--- config.mk ---
export PLATFORM = ihp-sg13g2
export DESIGN_NAME = turmite_fsm
export DESIGN_NICKNAME = d
export VERILOG_FILES = /design/src/rtl/turmite_fsm.sv
export SDC_FILE = /design/constraint.sdc
export NUM_CORES = 1
export LEC_CHECK = 0
export BUFFER_PORTS_ARGS = -buffer_cell sg13g2_buf_2
export CAP_MARGIN = 5
export CORE_MARGIN = 20
export CORE_UTILIZATION = 25
export CTS_CLUSTER_SIZE = 7
export DETAILED_ROUTE_END_ITERATION = 10
export PLACE_DENSITY = 0.53
export SLEW_MARGIN = 5
export SYNTH_ARGS = -nofsm -noshare
export SYNTH_HDL_FRONTEND = slang
export SYNTH_SLANG_ARGS = --single-unit
--- constraint.sdc ---
create_clock -name iclk -period 2 [get_ports iclk]
set_input_delay 0.1 -clock iclk [delete_from_list [all_inputs] [get_ports iclk]]
set_output_delay 0.1 -clock iclk [all_outputs]
set_load 0.005 [all_outputs]
--- src/rtl/turmite_fsm.sv ---
// Multi-ant turmite on a toroidal grid held in an external cell memory.
// Ants update one at a time: read cell, turn by rule, recolour cell, step.
module turmite_fsm #(
  parameter int unsigned C_NUM_OF_CELLS_X = 5,
  parameter int unsigned C_NUM_OF_CELLS_Y = 5,
  parameter int unsigned C_NUM_ANTS       = 1,
  parameter int unsigned C_NUM_COLORS     = 2,
  parameter logic [15:0] C_RULE           = 16'h0001,
  localparam int unsigned XW = ($clog2(C_NUM_OF_CELLS_X) < 1) ? 1 : $clog2(C_NUM_OF_CELLS_X),
  localparam int unsigned YW = ($clog2(C_NUM_OF_CELLS_Y) < 1) ? 1 : $clog2(C_NUM_OF_CELLS_Y),
  localparam int unsigned CW = ($clog2(C_NUM_COLORS) < 1) ? 1 : $clog2(C_NUM_COLORS)
) (
  input  logic                     iclk,
  input  logic                     irst,
  input  logic                     istart,
  input  logic                     istep,
  input  logic [YW-1:0]            iline,
  input  logic [XW-1:0]            icolumn,
  output logic [15:0]              oaddr_rd,
  input  logic [CW-1:0]            ird_data,
  output logic [15:0]              oaddr_wr,
  output logic                     owr_en,
  output logic [CW-1:0]            owr_data,
  output logic [C_NUM_ANTS*XW-1:0] opos_x,
  output logic [C_NUM_ANTS*YW-1:0] opos_y,
  output logic [C_NUM_ANTS*2-1:0]  odir,
  output logic                     obusy,
  output logic                     odone,
  output logic [15:0]              ogen
);

  localparam int unsigned IW = ($clog2(C_NUM_ANTS) < 1) ? 1 : $clog2(C_NUM_ANTS);
  localparam logic [IW-1:0] LAST_ANT = IW'(C_NUM_ANTS - 1);
  localparam logic [XW-1:0] X_MAX    = XW'(C_NUM_OF_CELLS_X - 1);
  localparam logic [YW-1:0] Y_MAX    = YW'(C_NUM_OF_CELLS_Y - 1);
  localparam logic [CW-1:0] C_MAX    = CW'(C_NUM_COLORS - 1);
  localparam logic [1:0] D_UP = 2'd0, D_DOWN = 2'd1, D_LEFT = 2'd2, D_RIGHT = 2'd3;

  typedef enum logic [3:0] {
    S_IDLE, S_WAIT, S_RD, S_RDW, S_TURN, S_WR, S_MOVE, S_NEXT, S_HOLD
  } state_t;

  state_t                    r_state;
  logic [C_NUM_ANTS*XW-1:0]  r_x;
  logic [C_NUM_ANTS*YW-1:0]  r_y;
  logic [C_NUM_ANTS*2-1:0]   r_dir;
  logic [IW-1:0]             r_idx;
  logic [CW-1:0]             r_color;
  logic                      r_step_prev;
  logic [15:0]               r_addr_rd;
  logic [15:0]               r_addr_wr;
  logic                      r_wr_en;
  logic [CW-1:0]             r_wr_data;
  logic                      r_busy;
  logic                      r_done;
  logic [15:0]               r_gen;

  logic [XW-1:0] w_cx;
  logic [YW-1:0] w_cy;
  logic [1:0]    w_cdir;
  logic [1:0]    w_turned;
  logic [XW-1:0] w_nx;
  logic [YW-1:0] w_ny;
  logic [15:0]   w_caddr;
  logic [15:0]   w_disp_addr;
  logic [CW-1:0] w_next_color;

  function automatic logic [XW-1:0] init_x(input int unsigned k);
    return XW'((C_NUM_OF_CELLS_X / 2 + k) % C_NUM_OF_CELLS_X);
  endfunction

  // Current-ant view, turn decision, toroidal step and next colour
  always_comb begin
    w_cx         = r_x[32'(r_idx) * XW +: XW];
    w_cy         = r_y[32'(r_idx) * YW +: YW];
    w_cdir       = r_dir[32'(r_idx) * 2 +: 2];
    w_caddr      = 16'(w_cy) * 16'(C_NUM_OF_CELLS_X) + 16'(w_cx);
    w_disp_addr  = 16'(iline) * 16'(C_NUM_OF_CELLS_X) + 16'(icolumn);
    w_next_color = (r_color == C_MAX) ? '0 : r_color + CW'(1);
    w_nx         = w_cx;
    w_ny         = w_cy;
    w_turned     = w_cdir;
    if (C_RULE[ird_data]) begin
      case (w_cdir)
        D_UP:    w_turned = D_RIGHT;
        D_RIGHT: w_turned = D_DOWN;
        D_DOWN:  w_turned = D_LEFT;
        default: w_turned = D_UP;
      endcase
    end else begin
      case (w_cdir)
        D_UP:    w_turned = D_LEFT;
        D_LEFT:  w_turned = D_DOWN;
        D_DOWN:  w_turned = D_RIGHT;
        default: w_turned = D_UP;
      endcase
    end
    case (w_cdir)
      D_UP:    w_ny = (w_cy == '0)    ? Y_MAX : w_cy - YW'(1);
      D_DOWN:  w_ny = (w_cy == Y_MAX) ? '0    : w_cy + YW'(1);
      D_LEFT:  w_nx = (w_cx == '0)    ? X_MAX : w_cx - XW'(1);
      default: w_nx = (w_cx == X_MAX) ? '0    : w_cx + XW'(1);
    endcase
  end

  always_ff @(posedge iclk) begin
    if (irst) begin
      r_state     <= S_IDLE;
      r_idx       <= '0;
      r_color     <= '0;
      r_step_prev <= 1'b0;
      r_addr_rd   <= '0;
      r_addr_wr   <= '0;
      r_wr_en     <= 1'b0;
      r_wr_data   <= '0;
      r_busy      <= 1'b0;
      r_done      <= 1'b0;
      r_gen       <= '0;
      for (int unsigned k = 0; k < C_NUM_ANTS; k++) begin
        r_x[k*XW +: XW] <= init_x(k);
        r_y[k*YW +: YW] <= YW'(C_NUM_OF_CELLS_Y / 2);
        r_dir[k*2 +: 2] <= D_LEFT;
      end
    end else begin
      r_step_prev <= istep;
      r_wr_en     <= 1'b0;
      r_done      <= 1'b0;
      case (r_state)
        S_IDLE: begin
          for (int unsigned k = 0; k < C_NUM_ANTS; k++) begin
            r_x[k*XW +: XW] <= init_x(k);
            r_y[k*YW +: YW] <= YW'(C_NUM_OF_CELLS_Y / 2);
            r_dir[k*2 +: 2] <= D_LEFT;
          end
          r_idx <= '0;
          r_gen <= '0;
          if (istart) r_state <= S_WAIT;
        end
        S_WAIT: begin
          r_addr_rd <= w_disp_addr;
          if (istep && !r_step_prev) begin
            r_busy  <= 1'b1;
            r_state <= S_RD;
          end
        end
        S_RD: begin
          r_addr_rd <= w_caddr;
          r_state   <= S_RDW;
        end
        // Memory answers one cycle after the address appears
        S_RDW: r_state <= S_TURN;
        S_TURN: begin
          r_color                     <= ird_data;
          r_dir[32'(r_idx) * 2 +: 2]  <= w_turned;
          r_state                     <= S_WR;
        end
        S_WR: begin
          r_wr_en   <= 1'b1;
          r_addr_wr <= w_caddr;
          r_wr_data <= w_next_color;
          r_state   <= S_MOVE;
        end
        S_MOVE: begin
          r_x[32'(r_idx) * XW +: XW] <= w_nx;
          r_y[32'(r_idx) * YW +: YW] <= w_ny;
          r_state                    <= S_NEXT;
        end
        S_NEXT: begin
          if (r_idx != LAST_ANT) begin
            r_idx   <= r_idx + IW'(1);
            r_state <= S_RD;
          end else begin
            r_idx   <= '0;
            r_gen   <= r_gen + 16'd1;
            r_done  <= 1'b1;
            r_busy  <= 1'b0;
            r_state <= S_HOLD;
          end
        end
        S_HOLD: if (!istep) r_state <= S_WAIT;
        default: r_state <= S_IDLE;
      endcase
    end
  end

  assign oaddr_rd = r_addr_rd;
  assign oaddr_wr = r_addr_wr;
  assign owr_en   = r_wr_en;
  assign owr_data = r_wr_data;
  assign opos_x   = r_x;
  assign opos_y   = r_y;
  assign odir     = r_dir;
  assign obusy    = r_busy;
  assign odone    = r_done;
  assign ogen     = r_gen;

endmodule
## After elaboration in Yosys (flattened, before gate mapping)

Index checks and enable logic that the tools add are counted.

| cells by class | value |
|---|---|
| add/sub/neg operators | 11 |
| $mul | 3 |
| divide/modulo/power cells | 0 |
| order comparisons | 1 |
| eq/ne operators | 17 |
| shift operators | 8 |
| multiplexer cells | 33 |
| bitwise gates (word level) | 1 |
| reductions and logical operators | 16 |

Operators by type and width:

| kind | number |
|---|---|
| $shiftx 3x34->3 | 2 |
| $pmux 16 s2 | 2 |
| $pmux 4 s9 | 1 |
| $neg 2->34 | 1 |
| $neg 3->34 | 1 |
| $shift 2x34->2 const A | 1 |
| $shift 3x34->3 const A | 1 |
| $shiftx 2x34->2 | 1 |
| $pmux 3 s2 | 4 |
| $add 16x1->16 const B | 1 |
| $eq 4x3->1 const B | 4 |
| $mux 16 | 1 |
| $mux 4 | 4 |
| $add 6x3->7 | 2 |
| $mul 3x3->6 const B | 2 |
| $mux 3 | 4 |
| $pmux 2 s3 | 2 |
| $reduce_bool 2->1 | 5 |
| $eq 4x2->1 const B | 2 |
| $mux 1 | 8 |
| $ne 2x2->1 const B | 4 |
| $shiftx 3x4->3 | 2 |
| $add 3x1->3 const B | 2 |
| $bwmux 3 | 2 |
| 23 further kinds | 31 |

| storage, ports and cells | value |
|---|---|
| register bits | 67 |
| latch bits | 0 |
| bits in writable memories | 0 |
| ROM bits | 0 |
| input port bits | 11 |
| output and inout bits | 60 |
| logic and storage cells | 104 |
| memories | 0 |

## Logic depth before layout (Yosys ltp)

Gate-level depths: netlist (run 1).

| logic depth | value |
|---|---|
| depth after elaboration | 8 |
| mapped depth | 9 |
| depth with buffers taken out | 6 |

## Worst setup path after synthesis (run 1)

Ideal clock, no wire load.

| path | value |
|---|---|
| path kind | reg2reg |
| start point | reg r_gen[0], in the netlist ogen[0] |
| end point | reg r_gen[11], in the netlist ogen[11] |
| setup time | 124 ps |
| arrival | 994 ps |
| required time | 1876 ps |
| setup slack | 883 ps |
| stages on the path, launching flop included | 8 |
| buffers on the path | 1 |
| clock period less this slack | 1117 ps |
| cell sequence | dfrbpq_1 and3_1 buf_4 nand4_1 o21ai_1 nand3_1 o21ai_1 nor2_1 |

| between the ends | value |
|---|---|
| cells in the longest elaborated chain, start to end | 3 |

Ends and longest elaborated chain:

| element | RTL line | text |
|---|---|---|
| start: declaration | 56 | `logic [15:0] r_gen;` |
| start signal: assignment | 174 | `r_gen <= r_gen + 16'd1;` |
| $add 16x1->16 | 174 |  |
| $mux 16 | 169 | `if (r_idx != LAST_ANT) begin` |
| $pmux 16 s2 | 128 | `case (r_state)` |

No other way between the ends. The select of a mux whose other input is x is not followed.
A chain may end at the register's enable or synchronous reset.

## Worst setup path after layout (run 1)

| path | value |
|---|---|
| start point | reg r_state[0] |
| end point | reg r_gen[10], in the netlist ogen[10] |

| between the ends | value |
|---|---|
| cells in the longest elaborated chain, start to end | 3 |
| elaborated cells between the ends (all ways) | 6 |
| those cells by class | eq/ne: 2; mux: 1; reduce/logical: 3 |

Ends and longest elaborated chain:

| element | RTL line | text |
|---|---|---|
| start: declaration | 43 | `state_t r_state;` |
| start signal: assignment | 108 | `r_state <= S_IDLE;` |
| start signal: assignment | 137 | `if (istart) r_state <= S_WAIT;` |
| start signal: assignment | 143 | `r_state <= S_RD;` |
| $eq 4x3->1 / $logic_not 4->1 (equally long branches) | 128 |  |
| $ne 2x2->1 (no source line) / $reduce_bool 2->1 (equally long branches) | -- |  |
| $reduce_and 2->1 (no source line) | -- |  |

Parallel ways exist; a longest one is shown, timed or not.

==> reports/results.tsv, run 1 <==
metric	value	unit
status	completed	
die_x	186	um
power	2170	uW
first_pass_iters	4	
port-buffer-count	50	
synthCells	384	
drive_gt1_share	13.3	%
worst_pin_slew	320	ps
required	2040	ps
yosysWarnings	1	
rsz0062_at_grt	no	
die_y	186	um
finalWeightedCongestion	0.502	
drc	0	
postCtsHoldBufs	0	
numCtsBuffers	9	
grt_overflow_total	0	
via_count	2752	
p_per_area	347	mW/mm^2
synth_area_per_cell	13.9	um^2
grt_pass1_vias	2770	
syn_area	0.00535	mm^2
antenna_left	0	
cts_root_buf	buf_8	
cap_violations	0	
postCtsSetupBuffers	0	
h-tree-depth	3	
peakVddDrop	8.02	mV
cp_slowest_cell	nand2_1	
final-setup-viol-count	0	
tap_cells	0	
wl	11400	um
clock_latency	170	ps
die-area	0.0347	mm^2
postCtsResizedCells	0	
initial_core_util	26.2	%
viasPerCell	5.64	
clock-sinks	46	
critical_path_class	reg2reg	
ios	71	
cpPeakStageDelay	270	ps
wire_per_inst	23.3	um
total_leakage_power	0.896	uW
timing.final.crit_share	68.8	%
ys_types	34	
cts_tree	built	
core	0.0204	mm^2
area_delta_synth_final	17.2	%
slew_viol_final	0	
hold_class	in2reg	
critical_path.max_fanout	8	
holdWs	103	ps
path_clk_slew	30	ps
grt_max_degree	9	
fin_crit	1380	ps
tns	0	ps
path_cells	and2_1, nand2_1, buf_2, nor2_2, nand3b_1, a21oi_1	
whs_path_depth	3	
cp.arrival	1420	ps
antenna_found_initial	0	
row_count	37	
dpl.hpwl	9210	um
grtUsageTotal	4.49	%
clock.fmax	0.727	GHz
slew_headroom	87.2	%
skew	4.35	ps
final_nets	499	
reg2reg_depth	6	
worst_setup_path_start_kind	register	
timing.final.hold_violations	0	
clock_path_buffers	2	
ys_seq_area_share	42.1	%
drv_fanout	0	
first_iter_violations	139	
grt_pass1_wl	17900	um
diodes	0	
ys_seq_elements	46	
critPathCaptureType	register	
flip-flops by register name (all words and copies together) (netlist names), 2 cells and up:
signal,count
opos_y,3
opos_x,3
odir,2
r_state,4
oaddr_rd,6
oaddr_wr,6
ogen,16
report_power, final:
group | internal [uW] | switching (uW)
registers | 1300 | 26.2
clock network | 334 | 239
logic | 95.0 | 185
kinds of logic (layout without fill, tap and decap cells):
family | Yosys count | count (layout) | share of synthesized area [%]
AND/OR/NAND/NOR | 147 | 147 | 24.2
other | 2 | 66 | 0.271
XOR/XNOR | 16 | 16 | 4.34
multiplexers | 1 | 1 | 0.339
buffers and inverters | 60 | 100 | 8.99
flip-flops | 46 | 46 | 42.1
AO/OA/AOI/OAI | 112 | 112 | 19.7
cells in the final DEF, fill, tap and decap left out, types with 2 or more instances in the layout:
cell | Yosys | routed
a21o_1 | 3 | 3
a21oi_1 | 59 | 59
a221oi_1 | 2 | 2
a22oi_1 | 8 | 8
and2_1 | 8 | 8
and3_1 | 4 | 4
buf_1 | 35 | 23
buf_2 | 5 | 51
buf_8 | 3 | 9
dfrbpq_1 | 46 | 46
inv_1 | 15 | 17
nand2_1 | 26 | 26
nand2b_1 | 7 | 7
nand3_1 | 13 | 13
nand3b_1 | 9 | 9
nand4_1 | 3 | 3
nor2_1 | 46 | 46
nor2b_1 | 2 | 2
nor3_1 | 18 | 18
nor4_1 | 2 | 2
o21ai_1 | 40 | 40
or2_1 | 3 | 3
tiehi | 1 | 46
tielo | 1 | 20
xnor2_1 | 9 | 9
xor2_1 | 7 | 7
metrics by stage:
step                instances  area (um^2)  worst slack, ps  utilization, %
global placement          477         6040              642            29.6
CTS                       488         6270              633            30.7
global route              488         6270              470            30.7
floorplan                 448         5810              883               -
finish                    488         6270              624            30.7
detailed placement        477         6040              650            29.6
synthesized netlist by cell type:
master	number	share of area, %
a21o_1	3	0.71
a21oi_1	59	10
a221oi_1	2	0.54
a22oi_1	8	1.6
and2_1	8	1.4
and3_1	4	0.95
and4_1	1	0.27
buf_1	35	4.8
buf_2	5	0.85
buf_4	2	0.54
buf_8	3	1.3
dfrbpq_1	46	42
inv_1	15	1.5
mux2_1	1	0.34
nand2_1	26	3.5
nand2b_1	7	1.2
nand3_1	13	2.2
nand3b_1	9	2.1
nand4_1	3	0.61
nor2_1	46	6.2
nor2_2	1	0.20
nor2b_1	2	0.34
nor2b_2	1	0.24
nor3_1	18	3.1
nor3_2	1	0.31
nor4_1	2	0.41
nor4_2	1	0.41
o21ai_1	40	6.8
or2_1	3	0.51
or3_2	1	0.27
tiehi	1	0.14
tielo	1	0.14
xnor2_1	9	2.4
xor2_1	7	1.9
final timing paths:
| path | slack [ps] | startpoint | endpoint |
|---|---|---|---|
| min | 100 | istep | r_step_prev |
| max reg2reg | 620 | r_state[0] | ogen[10] |
| max | 620 | r_state[0] | ogen[10] |
| min reg2reg | 300 | oaddr_wr[1] | oaddr_wr[1] |
worst max-delay path, delay by kind of cell, from the launching register on:
family	cells	cell delay, ps
and+or+nand+nor	4	720
DFF	1	260
buffers and inverters	1	190
AOI/OAI and AO/OA	1	90
metal layers:
layer	routed length (um)	GRT usage (%)	part of all wire [%]	vias up
Metal2	6200	11.3	54	1244
Metal4	156	0	1.4	2
Metal3	5020	7.12	44	32
Metal1	-	-	-	1474
Metal5	6	0	0.053	-
area by class of cell:
cell class / instances / area, um^2
Clock buffer: 9 / 212
Tie cell: 66 / 479
Sequential cell: 46 / 2250
Inverter: 15 / 81.6
Multi-Input combinational cell: 276 / 2600
Fill cell: 1423 / 14100
Clock inverter: 2 / 10.9
Timing Repair Buffer: 74 / 630
Power figures use the tool's default switching activity.
==> inputs of run 2 (changes only) <==
==> constraint.sdc (replaced) <==
create_clock -name iclk -period 1.27 [get_ports iclk]
set_input_delay 0.0635 -clock iclk [delete_from_list [all_inputs] [get_ports iclk]]
set_output_delay 0.0635 -clock iclk [all_outputs]
set_load 0.005 [all_outputs]
==> run 2 against run 1 <==
  * First-iteration DRC count grew 5.8%
  * Clock power grew 57%
  * Sequential power grew 57%
  * Register-to-register slack lost 510 ps
  * Utilization grew 0.92 points
  * Global-route usage grew 0.18 points
  * Combinational power grew 79%
  * Fmax grew 19%
  * Critical path depth is the same
  * Largest cell class unchanged
  * Largest power group unchanged
==> reports/results.tsv, run 2 (same netlist as run 1, synthesis figures left out) <==
metric	value	unit	change
cts_tree	built		unchanged
via_count	2806		was 2,752
antenna_found_initial	0		unchanged
reg2reg_depth	6		unchanged
clock-sinks	46		unchanged
fin_crit	1160	ps	was 1380 ps
layout_commonest_cell	a21oi_1		unchanged
ios	71		unchanged
diodes	0		unchanged
worst_pin_slew	316	ps	was 320 ps
slew_headroom	87.4	%	was 87.2%
antenna_left	0		unchanged
r2r_slack	110	ps	was 620 ps
largest_reg_flops	16		unchanged
drc	0		unchanged
wl_metal4	171	um	was 156 um
first_pass_iters	4		unchanged
critical_path.max_fanout	7		was 8
final_cell_area	0.00645	mm^2	was 0.00627 mm^2
slew_viol_final	0		unchanged
r2r_end	ogen[15]		was ogen[10]
row_count	37		unchanged
clock_latency	170	ps	about the same
total_leakage_power	0.888	uW	was 0.896 uW
whs_path_depth	3		unchanged
hold_class	in2reg		unchanged
first_iter_violations	147		was 139
required	1320	ps	was 2040 ps
cp.arrival	1210	ps	was 1420 ps
grt_pass1_vias	3016		was 2,770
path_clk_slew	30	ps	about the same
grt_max_degree	9		unchanged
grt_pass1_wl	18400	um	was 17,900 um
final-setup-viol-count	0		unchanged
die-area	0.0347	mm^2	unchanged
grtUsageTotal	4.67	%	was 4.49%
postCtsHoldBufs	0		unchanged
timing.final.crit_share	91.3	%	was 68.8%
wire_per_inst	22.7	um	was 23.3 um
critical_path_class	reg2reg		unchanged
wl	11500	um	was 11,400 um
route.metal3.wl	5020	um	about the same
status	completed		unchanged
peakVddDrop	8.04	mV	was 8.02 mV
area_delta_synth_final	20.7	%	was 17.2%
port-buffer-count	50		unchanged
final_cell_mix	a21oi_1, buf_2, dfrbpq_1, tiehi, nor2_1		was a21oi_1, buf_2, nor2_1, dfrbpq_1, tiehi
hp-start	istep		unchanged
drive_gt1_share	15.0	%	was 13.3%
die_x	186	um	unchanged
postPlaceCellArea	0.00621	mm^2	was 0.00604 mm^2
finalWeightedCongestion	0.500		was 0.502
postCtsResizedCells	0		unchanged
place_ws	80.9	ps	was 650 ps
setup_slack	110	ps	was 624 ps
dpl.hpwl	9250	um	was 9210 um
die_y	186	um	unchanged
tns	0	ps	unchanged
initial_core_util	26.2	%	unchanged
rsz0062_at_grt	yes		was no
drv_fanout	0		unchanged
clock.fmax	0.862	GHz	was 0.727 GHz
r2r-start	ogen[1]		was r_state[0]
viasPerCell	5.53		was 5.64
holdPathEnd	r_step_prev		unchanged
top_layer	Metal4		was Metal5
critPathCaptureType	register		unchanged
wl_metal2	6330	um	was 6200 um
grt_overflow_total	0		unchanged
timing.final.hold_violations	0		unchanged
skew	3.63	ps	was 4.35 ps
h-tree-depth	3		unchanged
numCtsBuffers	9		unchanged
clock_path_buffers	2		unchanged
cap_violations	0		unchanged
worst_setup_path_start_kind	register		unchanged
p_per_area	538	mW/mm^2	was 347 mW/mm^2
cts_root_buf	buf_8		unchanged
postCtsSetupBuffers	0		unchanged
tap_cells	0		unchanged
final_nets	518		was 499
core	0.0204	mm^2	unchanged
run 2: through the flow:
step | hold WS [ps] | power (uW) | utilization, % | cells
final | 61.9 | 3470 | 31.6 | 507
after global routing | 52.4 | 3630 | 31.6 | 507
after CTS | 55.4 | 3490 | 31.5 | 507
after detailed placement | 249 | 2570 | 30.4 | 496
after global placement | 247 | 2570 | 30.4 | 496
after floorplan | 160 | 2420 | - | 448
run 2: routing by layer:
layer | GRT usage, % | vias to the layer above
Metal5 | 0 | -
Metal4 | 0 | 0
Metal3 | 7.13 | 26
Metal2 | 12.1 | 1263
Metal1 | - | 1517
run 2: where the power goes:
| group | total (uW) | switching, uW | internal, uW |
|---|---|---|---|
| combinational | 500 | 319 | 181 |
| clock | 899 | 372 | 525 |
| sequential | 2070 | 30.0 | 2040 |
| total | 3470 | 721 | 2750 |
run 2: worst max-delay path, cell delays in order, from the launching register on:
cell      delay [ps]
dfrbpq_1         210
and3_2           200
and4_2           230
nand3_1          110
nor2_1           100
nand3b_1         100
a21oi_1           80
run 2: cell type report:
| type | count | area (um^2) |
|---|---|---|
| Fill cell | 1417 | 14000 |
| Multi-Input combinational cell | 276 | 2620 |
| Sequential cell | 46 | 2250 |
| Timing Repair Buffer | 93 | 795 |
| Tie cell | 66 | 479 |
| Clock buffer | 9 | 212 |
| Inverter | 15 | 81.6 |
| Clock inverter | 2 | 10.9 |
run 2: worst max path at each step:
stage,start,endpoint,slack (ps),depth (start not counted)
5_1_grt,ogen[1],ogen[15],-8,6
4_1_cts,ogen[1],ogen[15],70,6
2_1_floorplan,ogen[0],ogen[11],150,7
3_5_place_dp,ogen[2],ogen[15],80,6
6_report,ogen[1],ogen[15],110,6
3_3_place_gp,ogen[1],ogen[15],100,6
==> inputs of run 3 (changes only) <==
--- a/config.mk
+++ b/config.mk
@@ -7,11 +7,13 @@
 export LEC_CHECK = 0
 export BUFFER_PORTS_ARGS = -buffer_cell sg13g2_buf_2
 export CAP_MARGIN = 5
+export CELL_PAD_IN_SITES_DETAIL_PLACEMENT = 0
+export CELL_PAD_IN_SITES_GLOBAL_PLACEMENT = 1
 export CORE_MARGIN = 20
 export CORE_UTILIZATION = 25
 export CTS_CLUSTER_SIZE = 7
 export DETAILED_ROUTE_END_ITERATION = 10
-export PLACE_DENSITY = 0.53
+export PLACE_DENSITY = 0.63
 export SLEW_MARGIN = 5
 export SYNTH_ARGS = -nofsm -noshare
 export SYNTH_HDL_FRONTEND = slang
==> run 3 against run 2 <==
  * Utilization shrank 0.16 points
  * Register-to-register slack is essentially flat
  * Fmax shrank 0.14%
==> reports/results.tsv, run 3 (same netlist as run 1, synthesis figures left out) <==
metric	value	unit	change
viasPerCell	5.47		was 5.53
tns	0	ps	unchanged
final_cell_area	0.00642	mm^2	was 0.00645 mm^2
final-setup-viol-count	0		unchanged
r2r_slack	110	ps	about the same
r2r-start	opos_x[1]		was ogen[1]
row_count	37		unchanged
total_leakage_power	0.887	uW	was 0.888 uW
grt_max_degree	9		unchanged
utilization	31.5	%	was 31.6%
drc	0		unchanged
die_y	186	um	unchanged
port-buffer-count	50		unchanged
via_count	2768		was 2,806
status	completed		unchanged
finalWeightedCongestion	0.500		unchanged
largest_reg_flops	16		unchanged
initial_core_util	26.2	%	unchanged
r2r_end	oaddr_rd[2]		was ogen[15]
rsz0062_at_grt	no		was yes
ios	71		unchanged
clock_path_buffers	2		unchanged
grt_overflow_total	0		unchanged
critPathCaptureType	register		unchanged
worst_pin_slew	286	ps	was 316 ps
timing.final.crit_share	91.5	%	was 91.3%
cap_violations	0		unchanged
grt_pass1_vias	2818		was 3,016
required	1320	ps	about the same
hp-start	irst		was istep
cp.arrival	1210	ps	about the same
clock.fmax	0.861	GHz	was 0.862 GHz
critical_path.max_fanout	8		was 7
postCtsSetupBuffers	0		unchanged
numCtsBuffers	9		unchanged
fin_crit	1160	ps	about the same
area_delta_synth_final	20.1	%	was 20.7%
clock_latency	170	ps	about the same
antenna_found_initial	0		unchanged
fillerInstances	1415		was 1,417
postCtsHoldBufs	0		unchanged
dpl.hpwl	9620	um	was 9250 um
grtUsageTotal	4.62	%	was 4.67%
tap_cells	0		unchanged
placed_cells	495		was 496
core	0.0204	mm^2	unchanged
peakVddDrop	11.9	mV	was 8.04 mV
path_clk_slew	30	ps	about the same
reg2reg_depth	7		was 6
grt_pass1_wl	18400	um	unchanged
cts_root_buf	buf_8		unchanged
layout_commonest_cell	a21oi_1		unchanged
final_cell_mix	a21oi_1, buf_2, nor2_1, dfrbpq_1, tiehi		was a21oi_1, buf_2, dfrbpq_1, tiehi, nor2_1
slew_headroom	88.6	%	was 87.4%
cts_tree	built		unchanged
clock-sinks	46		unchanged
wire_per_inst	23.1	um	was 22.7 um
holdPathEnd	oaddr_rd[1]		was r_step_prev
h-tree-depth	3		unchanged
antenna_left	0		unchanged
layout.cells.non_filler	506		was 507
first_pass_iters	4		unchanged
critical_path_class	reg2reg		unchanged
first_iter_violations	160		was 147
p_per_area	540	mW/mm^2	was 538 mW/mm^2
postPlaceCellArea	0.00618	mm^2	was 0.00621 mm^2
holdWs	72.4	ps	was 61.9 ps
final_nets	517		was 518
worst_setup_path_start_kind	register		unchanged
drv_fanout	0		unchanged
diodes	0		unchanged
whs_path_depth	2		was 3
timing.final.hold_violations	0		unchanged
slew_viol_final	0		unchanged
die_x	186	um	unchanged
drive_gt1_share	13.8	%	was 15.0%
hold_class	in2reg		unchanged
die-area	0.0347	mm^2	unchanged
skew	3.51	ps	was 3.63 ps
wl	11700	um	was 11,500 um
-- run 3: cell count changes in the layout (fill, tap and decap cells not counted), sizes merged --
cell  previous run  this run
buf            102       101
-- run 3: worst max path at each step --
stage                from           to  cells past startpoint
2_1_floorplan     ogen[0]     ogen[11]                      7
3_3_place_gp   r_state[1]      ogen[8]                      8
3_5_place_dp   r_state[1]      ogen[8]                      8
4_1_cts        r_state[1]      ogen[8]                      8
5_1_grt         opos_x[1]  oaddr_rd[2]                      7
6_report        opos_x[1]  oaddr_rd[2]                      7
-- run 3: timing repair --
action / in CTS / in global routing
endpoints found under the setup margin: 0 / 2
resized for setup: 0 / 2
endpoints found under the hold margin: 0 / 0
-- run 3: worst max-delay path, stage by stage, from the launching register on --
cell and delay (ps):
dfrbpq_1 270, buf_2 150, and2_1 110, o21ai_1 60
a21oi_1 100, xnor2_1 170, a22oi_1 100, a21oi_1 90
-- run 3: metrics by stage --
stage / power [uW] / worst slack (ps)
final: 3460 / 108
after floorplan: 2420 / 153
after detailed placement: 2570 / 91.5
after global placement: 2570 / 106
after global routing: 3630 / 4.37
after CTS: 3500 / 76.8
-- run 3: final cells by class --
type	count	area, um^2	share of cell area [%]
Multi-Input combinational cell	276	2610	40.7
Clock buffer	9	212	3.31
Inverter	15	81.6	1.27
Sequential cell	46	2250	35.1
Timing Repair Buffer	92	771	12.0
Tie cell	66	479	7.46
Clock inverter	2	10.9	0.170
-- run 3: layer usage --
metal	vias to the layer above	wire length [um]	global-route usage, %
Metal4	0	92	0
Metal1	1512	-	-
Metal2	1232	6470	11.5
Metal3	24	5100	7.42
Metal5	-	0	0
-- run 3: power by group --
group,internal (uW),switching (uW)
clock network,526,379
registers,2040,36.6
logic,172,311
